File: src/rtl/otter_tmr_pkg.sv
// Shared definitions for the OTTER IOBUS timer: register offsets, CTRL/STATUS bit positions and FSM states.
package otter_tmr_pkg;

  // Byte offsets inside the 32-byte register window; bits [4:2] select the register.
  localparam logic [4:0] OFF_CTRL    = 5'h00;
  localparam logic [4:0] OFF_TC      = 5'h04;
  localparam logic [4:0] OFF_COUNT   = 5'h08;
  localparam logic [4:0] OFF_STATUS  = 5'h0C;
  localparam logic [4:0] OFF_CAPTURE = 5'h10;

  localparam int CTRL_EN        = 0;
  localparam int CTRL_IE        = 1;
  localparam int CTRL_ONESHOT   = 2;
  localparam int CTRL_PS_LSB    = 8;
  localparam int CTRL_PS_MSB    = 15;
  localparam int STATUS_TC_FLAG = 0;
  localparam int STATUS_RUNNING = 1;

  typedef enum logic [1:0] {
    IDLE = 2'd0,
    RUN  = 2'd1,
    DONE = 2'd2
  } tmr_state_e;

endpackage

File: src/rtl/otter_tmr_prescaler.sv
// Prescale counter: counts 0..prescale while enabled and emits a one-cycle tick when it reaches prescale.
module otter_tmr_prescaler (
  input  logic       clk,
  input  logic       rst,
  input  logic       clear,
  input  logic       enable,
  input  logic [7:0] prescale,
  output logic       tick
);

  logic [7:0] cnt;

  assign tick = enable & (cnt == prescale);

  always_ff @(posedge clk) begin
    if (rst || clear || !enable) begin
      cnt <= '0;
    end else if (tick) begin
      cnt <= '0;
    end else begin
      cnt <= cnt + 8'd1;
    end
  end

endmodule

File: src/rtl/otter_io_timer.sv
// Memory-mapped IOBUS timer with prescaler, terminal count, one-shot mode and level interrupt.
// Optional count-capture input is enabled by defining OTTER_TMR_CAPTURE_EN.
module otter_io_timer
  import otter_tmr_pkg::*;
#(
  parameter logic [31:0] BASE_ADDR = 32'h1120_0000
) (
  input  logic        CLK,
  input  logic        RST,
  input  logic [31:0] IOBUS_ADDR,
  input  logic [31:0] IOBUS_OUT,
  input  logic        IOBUS_WR,
  output logic [31:0] IOBUS_IN,
  output logic        INTR
`ifdef OTTER_TMR_CAPTURE_EN
  ,
  input  logic        CAPT
`endif
);

  tmr_state_e  state, state_nxt;
  logic        ie, ie_nxt;
  logic        oneshot, oneshot_nxt;
  logic [7:0]  prescale, prescale_nxt;
  logic [31:0] tc, tc_nxt;
  logic [31:0] count, count_nxt;
  logic        tc_flag, tc_flag_nxt;
  logic        run_entry;
  logic        tick;
  logic        terminal;
  logic        hit, wr_hit;
  logic [2:0]  sel;
  logic [31:0] rd_data;
  logic [31:0] capture;
  logic        unused_addr_bits;

  assign hit              = (IOBUS_ADDR[31:5] == BASE_ADDR[31:5]);
  assign sel              = IOBUS_ADDR[4:2];
  assign wr_hit           = IOBUS_WR & hit;
  assign terminal         = tick & (count >= tc);
  assign unused_addr_bits = ^IOBUS_ADDR[1:0];

  otter_tmr_prescaler u_prescaler (
    .clk      (CLK),
    .rst      (RST),
    .clear    (run_entry),
    .enable   (state == RUN),
    .prescale (prescale),
    .tick     (tick)
  );

  // Next-state and register-update logic; a tick always uses the pre-write TC and ONESHOT.
  always_comb begin
    state_nxt    = state;
    ie_nxt       = ie;
    oneshot_nxt  = oneshot;
    prescale_nxt = prescale;
    tc_nxt       = tc;
    count_nxt    = count;
    tc_flag_nxt  = tc_flag;
    run_entry    = 1'b0;

    if (wr_hit && sel == OFF_CTRL[4:2]) begin
      ie_nxt       = IOBUS_OUT[CTRL_IE];
      oneshot_nxt  = IOBUS_OUT[CTRL_ONESHOT];
      prescale_nxt = IOBUS_OUT[CTRL_PS_MSB:CTRL_PS_LSB];
      if (IOBUS_OUT[CTRL_EN] && state != RUN) begin
        state_nxt = RUN;
        run_entry = 1'b1;
      end else if (!IOBUS_OUT[CTRL_EN] && state == RUN) begin
        state_nxt = IDLE;
      end
    end
    if (wr_hit && sel == OFF_TC[4:2]) begin
      tc_nxt = IOBUS_OUT;
    end
    if (wr_hit && sel == OFF_STATUS[4:2] && IOBUS_OUT[STATUS_TC_FLAG]) begin
      tc_flag_nxt = 1'b0;
    end

    if (terminal) begin
      count_nxt   = '0;
      tc_flag_nxt = 1'b1;
      if (oneshot && state_nxt == RUN) begin
        state_nxt = DONE;
      end
    end else if (tick) begin
      count_nxt = count + 32'd1;
    end
    if (run_entry) begin
      count_nxt = '0;
    end
  end

  always_comb begin
    rd_data = '0;
    case (sel)
      OFF_CTRL[4:2]:    rd_data = {16'b0, prescale, 5'b0, oneshot, ie, (state == RUN)};
      OFF_TC[4:2]:      rd_data = tc;
      OFF_COUNT[4:2]:   rd_data = count;
      OFF_STATUS[4:2]:  rd_data = {30'b0, (state == RUN), tc_flag};
      OFF_CAPTURE[4:2]: rd_data = capture;
      default:          rd_data = '0;
    endcase
  end

  always_ff @(posedge CLK) begin
    if (RST) begin
      state    <= IDLE;
      ie       <= 1'b0;
      oneshot  <= 1'b0;
      prescale <= '0;
      tc       <= '0;
      count    <= '0;
      tc_flag  <= 1'b0;
      IOBUS_IN <= '0;
      INTR     <= 1'b0;
    end else begin
      state    <= state_nxt;
      ie       <= ie_nxt;
      oneshot  <= oneshot_nxt;
      prescale <= prescale_nxt;
      tc       <= tc_nxt;
      count    <= count_nxt;
      tc_flag  <= tc_flag_nxt;
      IOBUS_IN <= hit ? rd_data : 32'd0;
      // Registered from next-state values so INTR rises and falls together with TC_FLAG.
      INTR     <= tc_flag_nxt & ie_nxt;
    end
  end

`ifdef OTTER_TMR_CAPTURE_EN
  logic [1:0] capt_sync;
  logic       capt_prev;

  // Two-flop synchronizer plus edge detector; capture takes COUNT before any same-edge update.
  always_ff @(posedge CLK) begin
    if (RST) begin
      capt_sync <= '0;
      capt_prev <= 1'b0;
      capture   <= '0;
    end else begin
      capt_sync <= {capt_sync[0], CAPT};
      capt_prev <= capt_sync[1];
      if (capt_sync[1] && !capt_prev) begin
        capture <= count;
      end
    end
  end
`else
  assign capture = '0;
`endif

endmodule

File: config.mk
export PLATFORM = ihp-sg13g2
export DESIGN_NAME = otter_io_timer
export DESIGN_NICKNAME = d
export VERILOG_FILES = /design/src/rtl/otter_tmr_pkg.sv /design/src/rtl/otter_tmr_prescaler.sv /design/src/rtl/otter_io_timer.sv
export SDC_FILE = /design/constraint.sdc
export NUM_CORES = 1
export LEC_CHECK = 0
export ABC_CLOCK_PERIOD_IN_PS = 3100
export BUFFER_PORTS_ARGS = -buffer_cell sg13g2_buf_2
export CORE_AREA = 24 24 162 165
export DETAILED_ROUTE_END_ITERATION = 16
export DIE_AREA = 0 0 186 189
export HOLD_SLACK_MARGIN = 0.03
export PLACE_DENSITY = 0.85
export SYNTH_ARGS = -nofsm -noshare
export SYNTH_HDL_FRONTEND = slang
export SYNTH_SLANG_ARGS = --single-unit
File: constraint.sdc
create_clock -name CLK -period 3.1 [get_ports CLK]
set_clock_uncertainty 0.15 [all_clocks]
set_input_delay 0.155 -clock CLK [delete_from_list [all_inputs] [get_ports CLK]]
set_output_delay 0.155 -clock CLK [all_outputs]
set_load 0.01 [all_outputs]
# After elaboration in Yosys (flattened, before gate mapping)
# Cells that the tools add are included.
# word_totals
ff_bits,118
latch_bits,0
ramBits,0
rom_bits,0
input_bits,67
out_inout_bits,33
n_memories,0
# op_classes
n_addsub,2
n_mul,0
div_mod_pow,0
magnitude_cmp,1
n_eq_ne,8
n_shift,0
mux,11
bitwise,5
reduce_logical,15
# ops
cell,n
32-bit case mux with 4 select lines,1
32-bit by 1-bit adder with 32-bit output (second input constant),1
32-bit greater-or-equal comparator,1
27-bit by 24-bit equality test with 1-bit output (second input constant),1
2-bit two-way mux,5
8-bit by 1-bit adder with 8-bit output (second input constant),1
8-bit equality test,1
1-bit logical AND,7
3-bit by 2-bit equality test with 1-bit output (second input constant),2
1-bit two-way mux,5
1-bit bitwise AND,4
2-bit by 1-bit equality test with 1-bit output (second input constant),2
2-bit OR reduction,2
3-bit by 1-bit equality test with 1-bit output (second input constant),1
3-bit logical NOT,1
3-bit OR reduction,1
1-bit logical NOT,2
1-bit logical OR,2
2-bit by 1-bit inequality test with 1-bit output (second input constant),1
1-bit NOT,1

# Longest topological paths before layout
# Gate-level depths: netlist of the first run.
# logic_depth
ltp_word,9
ltp_mapped,11
ltp_nobuf,8

# Cells and area by module
# From an unflattened synthesis of the first run, not the netlist that was laid out.
# unflattened
hier_cells,678
area_unflattened_um2,11289.8
# modules_own_cells
mod,n_inst,cells_each,area_each_um2,seq_area_each_um2
otter_io_timer,1,633,10491.5,5388.8
otter_tmr_prescaler,1,45,798.3,391.9

# Worst setup path before layout of the first run
# OpenSTA, ideal clock, no wires.
# synth_timing
kind,register -> register
from,register count[2]
to,register count[28]
setup_time_ns,0.121
arrival_time_ns,1.388
setup_slack_ns,1.441
stages_incl_launch_ff,12
path_buffers,3
synth_period_minus_slack_ns,1.659
path_cell_list,dfrbpq_1 buf_8 and2_1 and4_1 nand4_1 buf_4 nor4_2 and2_1 buf_1 nand4_1 xor2_1 nor2_1
# synth_via
elab_chain_len,3
word_cells_on_any_way,4
# synth_rtl
item,line_no,text
from (decl),otter_io_timer.sv:26,"logic [31:0] count, count_nxt;"
from (signal assigned),otter_io_timer.sv:124,count <= count_nxt;
32-bit greater-or-equal comparator,otter_io_timer.sv:40,assign terminal = tick & (count >= tc);
1-bit bitwise AND,otter_io_timer.sv:40,
3-bit OR reduction (no line),--,
# Several ways; a longest one is shown, not always the timed one.
# A chain may end at the register's enable or synchronous reset.

# Final worst setup path of the first run
# layout_timing
from,register count[0]
to,register count[21]
# Same word-level chain as after synthesis.

==> results of run 1 <==
## path summary, 6_finish.rpt
kind	start	end	slack, ns
setup / recovery	count[0]$_SDFFE_PP0P_	count[21]$_SDFFE_PP0P_	0.81
setup reg to reg	count[0]$_SDFFE_PP0P_	count[21]$_SDFFE_PP0P_	0.81
hold reg to reg	tc[0]$_SDFFE_PP0P_	tc[0]$_SDFFE_PP0P_	0.16
hold / removal	IOBUS_WR	prescale[0]$_SDFFE_PP0P_	0.07
## where the power goes
group          switching (mW)  internal (mW)
combinational          0.0556         0.0566
clock                   0.458          0.775
sequential     0.000000000257           2.06
total                   0.513           2.89
## per-layer routing
layer	vias to the layer above	GRT usage [%]	wire length [microns]
Metal5	-	0	0
Metal4	0	0.325	1370
Metal3	231	13.8	10100
Metal2	2657	25.8	13400
Metal1	2936	-	-
## through the flow
step / hold slack (ns) / cells
finish: 0.0687 / 1009
global route: 0.0785 / 1009
CTS: 0.0447 / 1009
detailed placement: 0.149 / 894
global placement: 0.147 / 894
floorplan: 0.115 / 809
## final cells by class
cell class,count,area share [%]
Sequential cell,118,39.6
Multi-Input combinational cell,504,33.4
Timing Repair Buffer,189,14.1
Clock buffer,49,5.87
Tie cell,118,5.87
Inverter,21,0.783
Clock inverter,10,0.373
## what timing repair did
action	4_1_cts	5_1_grt
setup buffers	0	0
resized for setup	0	0
hold endpoints to repair	57	0
hold buffers	56	0
## synthesized netlist by cell type
cell | n | area share (%)
dfrbpq_1 | 118 | 52
nand2_1 | 104 | 6.7
nor2_1 | 87 | 5.6
a21oi_1 | 49 | 4.0
buf_1 | 37 | 2.4
nand2b_1 | 36 | 2.9
a22oi_1 | 30 | 2.9
nor2b_1 | 27 | 2.2
xor2_1 | 25 | 3.2
xnor2_1 | 24 | 3.1
inv_1 | 21 | 1.0
nand3_1 | 21 | 1.7
nor3_1 | 14 | 1.1
nand4_1 | 13 | 1.3
nor4_1 | 13 | 1.3
o21ai_1 | 12 | 0.97
and2_1 | 11 | 0.89
mux2_1 | 9 | 1.5
buf_2 | 8 | 0.65
a221oi_1 | 7 | 0.91
and3_1 | 4 | 0.45
and4_1 | 3 | 0.39
nor3_2 | 3 | 0.44
a21o_1 | 2 | 0.23
buf_8 | 2 | 0.42
mux4_1 | 2 | 0.68
nand3b_1 | 2 | 0.23
nor4_2 | 2 | 0.39
or4_1 | 2 | 0.26
buf_4 | 1 | 0.13
nor2_2 | 1 | 0.097
or3_1 | 1 | 0.11
tiehi | 1 | 0.065
## flip-flops by register name, indices dropped and copies added, names as in the netlist
name / count
ie: 1
IOBUS_IN: 32
oneshot: 1
count: 32
INTR: 1
tc_flag: 1
prescale: 8
state: 2
tc: 32
u_prescaler.cnt: 8
## worst max-delay path, cell delays in order, from the launching register on
cell and delay [ns]:
dfrbpq_1 0.23, nand2b_1 0.11, a221oi_1 0.18, o21ai_1 0.12, a21oi_1 0.12, o21ai_1 0.11, a221oi_1 0.29, nand3b_1 0.26
buf_1 0.18, buf_1 0.16, buf_1 0.15, nor2_1 0.09
## logic make-up after synthesis
logic type / synth area share [%]
other: 0.0649
DFF: 51.7
muxes: 2.14
AOI/OAI and AO/OA: 8.99
xor gates and xnor gates: 6.36
and+or+nand+nor: 26.1
buffers and inverters: 4.62
==> results.md, run 1 <==
- # diodes: 0
- Global-route wire length before repair: 39.2 mm
- Crit start category: register
- Vias per cell: ~5.8
- Post-synthesis sequential area ratio: about half
- PortBufs: 97
- Synth Warn #: 1
- Max-fanout violation count: 1
- Router iterations before antenna repair: 5
- Final hold vios: 0
- H-tree depth: 5
- Final worst slack: 0.815 ns
- Hold Path Class: in2reg
- Placed wire-length estimate: around 18 mm
- Crit path kind: reg2reg
- Worst-margin pin slew: 0.359 ns
- Final Total Pwr: 3.40 mW
- Syn Inst Count: 692
- WL final: 24.9 mm
- CP max FO: 7
- Setup TNS: 0 ns
- Drt drc: 0
- Place WS: 0.850 ns
- Antenna Violating Nets Remaining: 0
- Die Y: about 190 microns
- Largest net degree at the start of global routing: 17
- Final nets: between 1,000 and 1,500
- Clock buffer depth: 3
- Initial DRC count: 353
- Area delta synth->final: 30.5%
- P_leak: 355 nW
- Chip width: 186 microns
- Initial Util: 59.7%
- Initial antenna violation count: 0
- Crit path DAT: 2.44 ns
- FF+latch area: 5780 sq um
- FF+latch count, synth: 118
- Vias in the first global route: 5,889
- Crit path capture type: register
- Total gr overflow: 0
- CTS Buf Count: 49
- Status: finished with violations
- TAP cells: 0
- Reg clk slew, reported paths: 0.04 ns
- Core box area: 18,700 sq um
- Clock Latency Late Sink: approximately 0.43 ns
- Fin crit share: 73.7%
- Final Util: 77.9%
- CTS tree: done
- Routability cong.: around 0.57
- Global Route Usage Sum: 9.66%
- Mapped Area: between 10,000 and 15,000 sq um
- Pwr dens: 233 nW/um^2
- Critical path required time: about 3.3 ns
- Failing checks: fanout limit
- Placed inst area: 12,800 sq um
- Final Max Tran Viols: 0
- I/O pin cnt: 100
- Slew HR: 85.7%
- # Max-Cap Violations: 0
- RSZ-0062 raised after global routing: false
- Netlist cell types: 33
- WL/cell: 24.6 microns
- Via count: 5,824
- Worst R2R Path Depth: 11
- Root buffer selected by CTS: buf_4
- Fillers: roughly 770
- Setup violators final: 0
- Fin crit period: 2.29 ns
- Commonest non-fill, non-tap cells in the layout: dfrbpq_1 (118), tiehi (118), nand2_1 (104)
- Site Rows: 36
- Sink Count: roughly 120
- Ratio of cells with drive above 1 in the final layout: roughly 15%
- Area of the multi-input gates: 4880 sq um
- Peak Freq: 0.438 GHz
- VDD IR max: 4.18 mV
- Post-layout instance area: 14,600 sq um
- Die ar.: 35,200 sq um
- Hold Path Stages: 6
- Avg Synthesized Cell Area: 16.2 sq um
(Power assumes the default switching activity.)
==> inputs of run 2 (changes only) <==
ABC_CLOCK_PERIOD_IN_PS = 2300   (was 3100)
CORE_AREA = 24 24 166 169   (was 24 24 162 165)
DIE_AREA = 0 0 190 193   (was 0 0 186 189)
PLACE_DENSITY = 0.81   (was 0.85)
clock period = 2.3 ns   (was 3.1 ns; I/O delays follow)
==> results.md, run 2 (synthesis results as in run 1) <==
- RSZ-0062 raised after global routing: false
- Peak Freq: 0.450 GHz
- Cell Chain, Critical Path: dlygate4sd3_1, buf_2, nor4_1, dlygate4sd3_1, nand4_1, dlygate4sd3_1, or4_1, dlygate4sd3_1, nor2_1
- Vias per cell: 5.94
- Endpoint, Worst Hold: IOBUS_IN[1]$_SDFF_PP0_
- Initial DRC count: between 400 and 500
- WL/cell: ~25 microns
- Final hold vios: 0
- Vias in the first global route: 5,956
- Worst r2r src: prescale[6]$_SDFFE_PP0P_
- VDD IR max: 5.66 mV
- Fin crit share: 96.7%
- Crit path kind: in2reg
- Slew HR: 87.3%
- Die ar.: ~37,000 sq um
- Area of the multi-input gates: 4890 sq um
- Worst-margin pin slew: roughly 0.32 ns
- Total gr overflow: 0
- Chip width: 190 microns
- Die Y: 193 microns
- Hold Path Stages: 6
- Area delta synth->final: 35.4%
- Site Rows: 37
- Worst R2R Path Depth: 10
- Crit path largest cell delay: about 0.46 ns
- Via count: just under 6,000
- Setup TNS: 0 ns
- # diodes: 0
- Crit start category: input port
- Largest net degree at the start of global routing: 17
- Clock Latency Late Sink: 0.36 ns
- Crit path buf inv count: 5
- Status: finished with violations
- I/O pin cnt: 100
- Top Registers: IOBUS_IN x32, count x32, tc x32
- Fin cells: 1,005
- Metal4 wire len: approximately 1.9 mm
- Failing checks: fanout limit
- Initial antenna violation count: 0
- CTS Buf Count: 49
- Crit path capture type: register
- Ratio of cells with drive above 1 in the final layout: 16.1%
- Drt drc: 0
- Initial Util: a little under three fifths
- Reg clk slew, reported paths: 0.02 ns
- Clock buffer depth: 3
- Reg2Reg Setup Slack: 0.29 ns
- Metal3 wire length: 9.61 mm
- PortBufs: 97
- Fillers: 787
- Wl on Metal2: 14.0 mm
- Root buffer selected by CTS: buf_8
- Crit path DAT: 2.31 ns
- Final Max Tran Viols: 0
- Worst path most repeated cell: dlygate4sd3_1
- Core box area: 19,800 sq um
- Reg2reg end: count[19]$_SDFFE_PP0P_
- Global-route wire length before repair: 39.7 mm
- Global Route Usage Sum: under 10%
- FF+latch area: around 5800 sq um
- Max-fanout violation count: 1
- Setup violators final: 0
- CP max FO: 4
- Placed wire-length estimate: 18.3 mm
- Pwr dens: around 380 nW/um^2
- Worst hold start: IOBUS_ADDR[30]
- Router iterations before antenna repair: 5
- Cell total after placement: around 900
- WL final: 25.6 mm
- H-tree depth: 5
- # Max-Cap Violations: 0
- Final nets: 1,064
- Hold Path Class: in2reg
- TAP cells: 0
- CP delay by family, top: buffers and inverters
- Worst path slowest cell: dlygate4sd3_1
- Commonest non-fill, non-tap cells in the layout: dfrbpq_1 (118), tiehi (118), nand2_1 (103), buf_2 (103), nor2_1 (87)
- Critical Path Stages: 9
- Fin crit period: 2.22 ns
- Antenna Violating Nets Remaining: 0
- Critical path required time: 2.39 ns
- Sink Count: 118
- P_leak: about 400 nW
- Routability cong.: about 0.50
- CTS tree: done
-- run 2: cell types whose count changed in the layout (fill, tap and decap cells not counted), moves of 6 or more --
| cell | change |
|---|---|
| buf_4 | -31 |
| buf_16 | +16 |
| buf_2 | +6 |
| dlygate4sd3_1 | -12 |
| buf_8 | +17 |
-- run 2: worst min-delay path, cell delays in order --
cell and delay [ns]:
buf_2 0.05, nor4_1 0.03, nand3_1 0.06, or4_1 0.15, buf_1 0.13, nor2b_1 0.04
-- run 2: where the power goes --
group           switching, mW  internal (mW)
Clock                   0.807           2.07
Sequential     0.000000000376           2.78
Combinational          0.0761         0.0760
-- run 2: layout make-up --
type / instances / area share (%)
clock buffers: 49 / 9.93
inverters: 21 / 0.755
tie cells: 118 / 5.65
clock inverters: 10 / 0.359
flip-flops and latches: 118 / 38.2
repair buffers: 185 / 12.8
multi-input cells: 504 / 32.3
-- run 2: worst max-delay path by stage --
stage | start | to
detailed placement | count[0]$_SDFFE_PP0P_ | count[19]$_SDFFE_PP0P_
finish | IOBUS_ADDR[18] | IOBUS_IN[29]$_SDFF_PP0_
global route | IOBUS_ADDR[18] | IOBUS_IN[27]$_SDFF_PP0_
floorplan | count[2]$_SDFFE_PP0P_ | count[28]$_SDFFE_PP0P_
global placement | count[13]$_SDFFE_PP0P_ | count[20]$_SDFFE_PP0P_
CTS | IOBUS_ADDR[18] | tc[21]$_SDFFE_PP0P_
-- run 2: stage by stage --
step           setup slack [ns]  cell area [sq um]  utilization, %  hold slack (ns)  power [mW]
6_report                 0.0760              15100            76.5            0.104        5.81
5_1_grt                  0.0388              15100            76.5           0.0871        5.95
4_1_cts                   0.100              15100            76.3           0.0636        5.81
3_5_place_dp              0.204              12800            64.8            0.144        2.91
3_3_place_gp              0.289              12800            64.8            0.138        2.90
2_1_floorplan             0.641              12000               -           0.0754        2.85
-- run 2: timing repair --
action	CTS	global route
hold buffers	44	0
resized for setup	0	2
hold endpoints to repair	52	0
endpoints found under the setup margin	0	8
setup buffers	0	1
-- run 2: layer usage --
| layer | share of wire, % | GRT usage (%) |
|---|---|---|
| Metal4 | 7.6 | 1.19 |
| Metal2 | 55 | 25.8 |
| Metal5 | 0.051 | 0 |
| Metal3 | 38 | 12.4 |
==> inputs of run 3 (changes only) <==
ABC_AREA = 1   (was default)
CORE_AREA = 24 24 164 167   (was 24 24 166 169)
DIE_AREA = 0 0 188 191   (was 0 0 190 193)
PLACE_DENSITY = 0.82   (was 0.81)
==> results.md, run 3 <==
- Most common cell in the netlist: dfrbpq_1
- Post-synthesis sequential area ratio: 53.1%
- Crit path kind: reg2reg
- Switch Pwr: roughly 0.9 mW
- Top cell type by total area after synthesis: dfrbpq_1
- Endpoint, Worst Hold: INTR$_SDFF_PP0_
- I/O pin cnt: 100
- WL/cell: around 23 microns
- Internal: 4.93 mW
- # Max-Cap Violations: 0
- Antenna Violating Nets Remaining: 0
- Final nets: 1,108
- Mapped Area: 10,900 sq um
- Die Y: 191 microns
- Root buffer selected by CTS: buf_8
- Most common cell after layout, fill and taps aside: tiehi
- # diodes: 0
- Worst hold start: IOBUS_ADDR[29]
- H-tree depth: 5
- Commonest non-fill, non-tap cells in the layout: tiehi (118), dfrbpq_1 (113), buf_2 (101)
- Reg2Reg Setup Slack: 0.12 ns
- Worst r2r src: count[3]$_SDFFE_PP0P_
- Reg2reg end: tc_flag$_SDFF_PP0_
- Place WS: 0.145 ns
- Slew HR: ~86%
- Synth top cells by count: dfrbpq_1 (118), nor2_1 (93), inv_1 (89)
- Worst-margin pin slew: 0.341 ns
- Avg Synthesized Cell Area: 15.1 sq um
- Clock group share of total power: 49.7%
- Site Rows: 37
- Syn Inst Count: 721
- Final worst slack: around 0.12 ns
- Chip width: 188 microns
- Initial antenna violation count: 0
- Post-layout instance area: 15,000 sq um
- Placed inst area: about 13,000 sq um
- FF+latch count, synth: 118
- Status: finished with violations
- Vias per cell: 5.56
- Yosys top cell area share: between 50% and 60%
- Clock Latency Late Sink: between 0.3 and 0.4 ns
- Synth Warn #: 1
- Combinational share of power: 2.7%
- WL final: 24.6 mm
- Crit path DAT: around 2.3 ns
- Global-route wire length before repair: 38.4 mm
- Pwr dens: slightly below 400 nW/um^2
- CP max FO: 5
- Global Route Usage Sum: 9.13%
- PortBufs: 97
- Failing checks: fanout limit
- Fin crit share: 94.7%
- VDD IR max: 4.91 mV
- Sw Share: 15.6%
- Drt drc: 0
- Total gr overflow: 0
- Top Registers: IOBUS_IN x32, count x32, tc x32
- Final Max Tran Viols: 0
- Netlist cell types: 32
- Max-fanout violation count: 1
- CTS Buf Count: 49
- TAP cells: 0
- Peak Freq: 0.459 GHz
- Clock buffer depth: 3
- Post-synth top flop: dfrbpq_1
- Worst R2R Path Depth: 22
- Reg clk slew, reported paths: 0.02 ns
- Sink Count: 118
- Setup violators final: 0
- Routability cong.: 0.562
- Die ar.: 35,900 sq um
- Area delta synth->final: 37.9%
- Critical path required time: 2.39 ns
- Fillers: 757
- Vias in the first global route: between 5,000 and 6,000
- Core box area: 19,500 sq um
- Hold Path Class: in2reg
- P_leak: 404 nW
- Crit start category: register
- Final hold vios: 0
- Router iterations before antenna repair: 5
- Placed wire-length estimate: 17.2 mm
- Seq pwr share: a little under half
- Top cells by area, synth: dfrbpq_1 (53%), nor2_1 (6.2%), a21oi_1 (5.6%)
- CTS tree: done
- Largest net degree at the start of global routing: 17
- Crit path capture type: register
- Fin Hold WS: roughly 0.094 ns
- Initial Util: 55.8%
- Fin crit period: 2.18 ns
- Initial DRC count: 356
- Via count: a little under 6,000
- Ratio of cells with drive above 1 in the final layout: 16.3%
- Hold Path Stages: 6
-- run 3: kinds of logic after synthesis --
group | share of synthesized area [%]
DFF | 53.1
buffers and inverters | 7.51
xor gates and xnor gates | 3.60
and+or+nand+nor | 21.1
AOI/OAI and AO/OA | 14.6
other | 0.0666
-- run 3: how the worst max path moves through the flow --
stage                        startpoint                     end  slack [ns]  cells past startpoint
2_1_floorplan  prescale[4]$_SDFFE_PP0P_  count[28]$_SDFFE_PP0P_        0.39                     13
3_3_place_gp   prescale[4]$_SDFFE_PP0P_  count[28]$_SDFFE_PP0P_        0.24                     12
3_5_place_dp   prescale[4]$_SDFFE_PP0P_  count[30]$_SDFFE_PP0P_        0.15                     12
4_1_cts           count[2]$_SDFFE_PP0P_      tc_flag$_SDFF_PP0_        0.06                     24
5_1_grt        prescale[4]$_SDFFE_PP0P_  count[28]$_SDFFE_PP0P_       -0.06                     12
6_report          count[3]$_SDFFE_PP0P_      tc_flag$_SDFF_PP0_        0.12                     22
-- run 3: timing repair --
action,4_1_cts,5_1_grt
setup endpoints to repair,0,22
hold endpoints to repair,58,0
setup buffers,0,6
hold buffers,45,0
gates resized for setup,0,13
-- run 3: final cells by class --
cell class,count,area [sq um],area share (%)
Tie cell,118,856,5.70
Clock inverter,10,54.4,0.362
Timing Repair Buffer,194,2000,13.3
Inverter,92,515,3.43
Sequential cell,118,5790,38.5
Multi-Input combinational cell,468,4310,28.7
Clock buffer,49,1500,10.0
-- run 3: critical path, cell delays in order (launching register included) --
cell	delay [ns]
dfrbpq_1	0.24
inv_2	0.07
a22oi_1	0.10
nand2_1	0.09
nand2_1	0.04
nand2_1	0.05
nand2_1	0.04
nand2_1	0.05
nand2_1	0.05
nand2_1	0.05
nand2_1	0.04
nand2_1	0.06
nand2_1	0.05
nand2_1	0.06
nand2_1	0.06
nand2_1	0.06
nand2_1	0.05
nand2_1	0.07
nand2_2	0.06
nand2_1	0.08
buf_2	0.11
a21oi_1	0.07
dlygate4sd3_1	0.37
-- run 3: metal layers --
metal	up-vias	GRT usage (%)	wire, microns
Metal4	3	0	993
Metal5	-	0	20
Metal2	2601	24.7	13600
Metal3	205	13.3	9970
Metal1	3022	-	-
-- run 3: through the flow --
step	power [mW]	cells	util (%)	setup TNS, ns
after floorplan	2.85	838	-	0
after global placement	2.91	939	64.8	0
after detailed placement	2.91	939	64.8	0
after CTS	5.83	1043	76.5	0
after global routing	5.97	1049	76.9	-0.168
final	5.84	1049	76.9	0
-- run 3: power by group through the flow --
stage | combinational [mW] | clock (mW) | sequential [mW]
after floorplan | 0.0499 | 0 | 2.80
after global placement | 0.106 | 0 | 2.80
after detailed placement | 0.108 | 0 | 2.80
after CTS | 0.149 | 2.90 | 2.78
after global routing | 0.172 | 3.02 | 2.78
final | 0.157 | 2.90 | 2.78
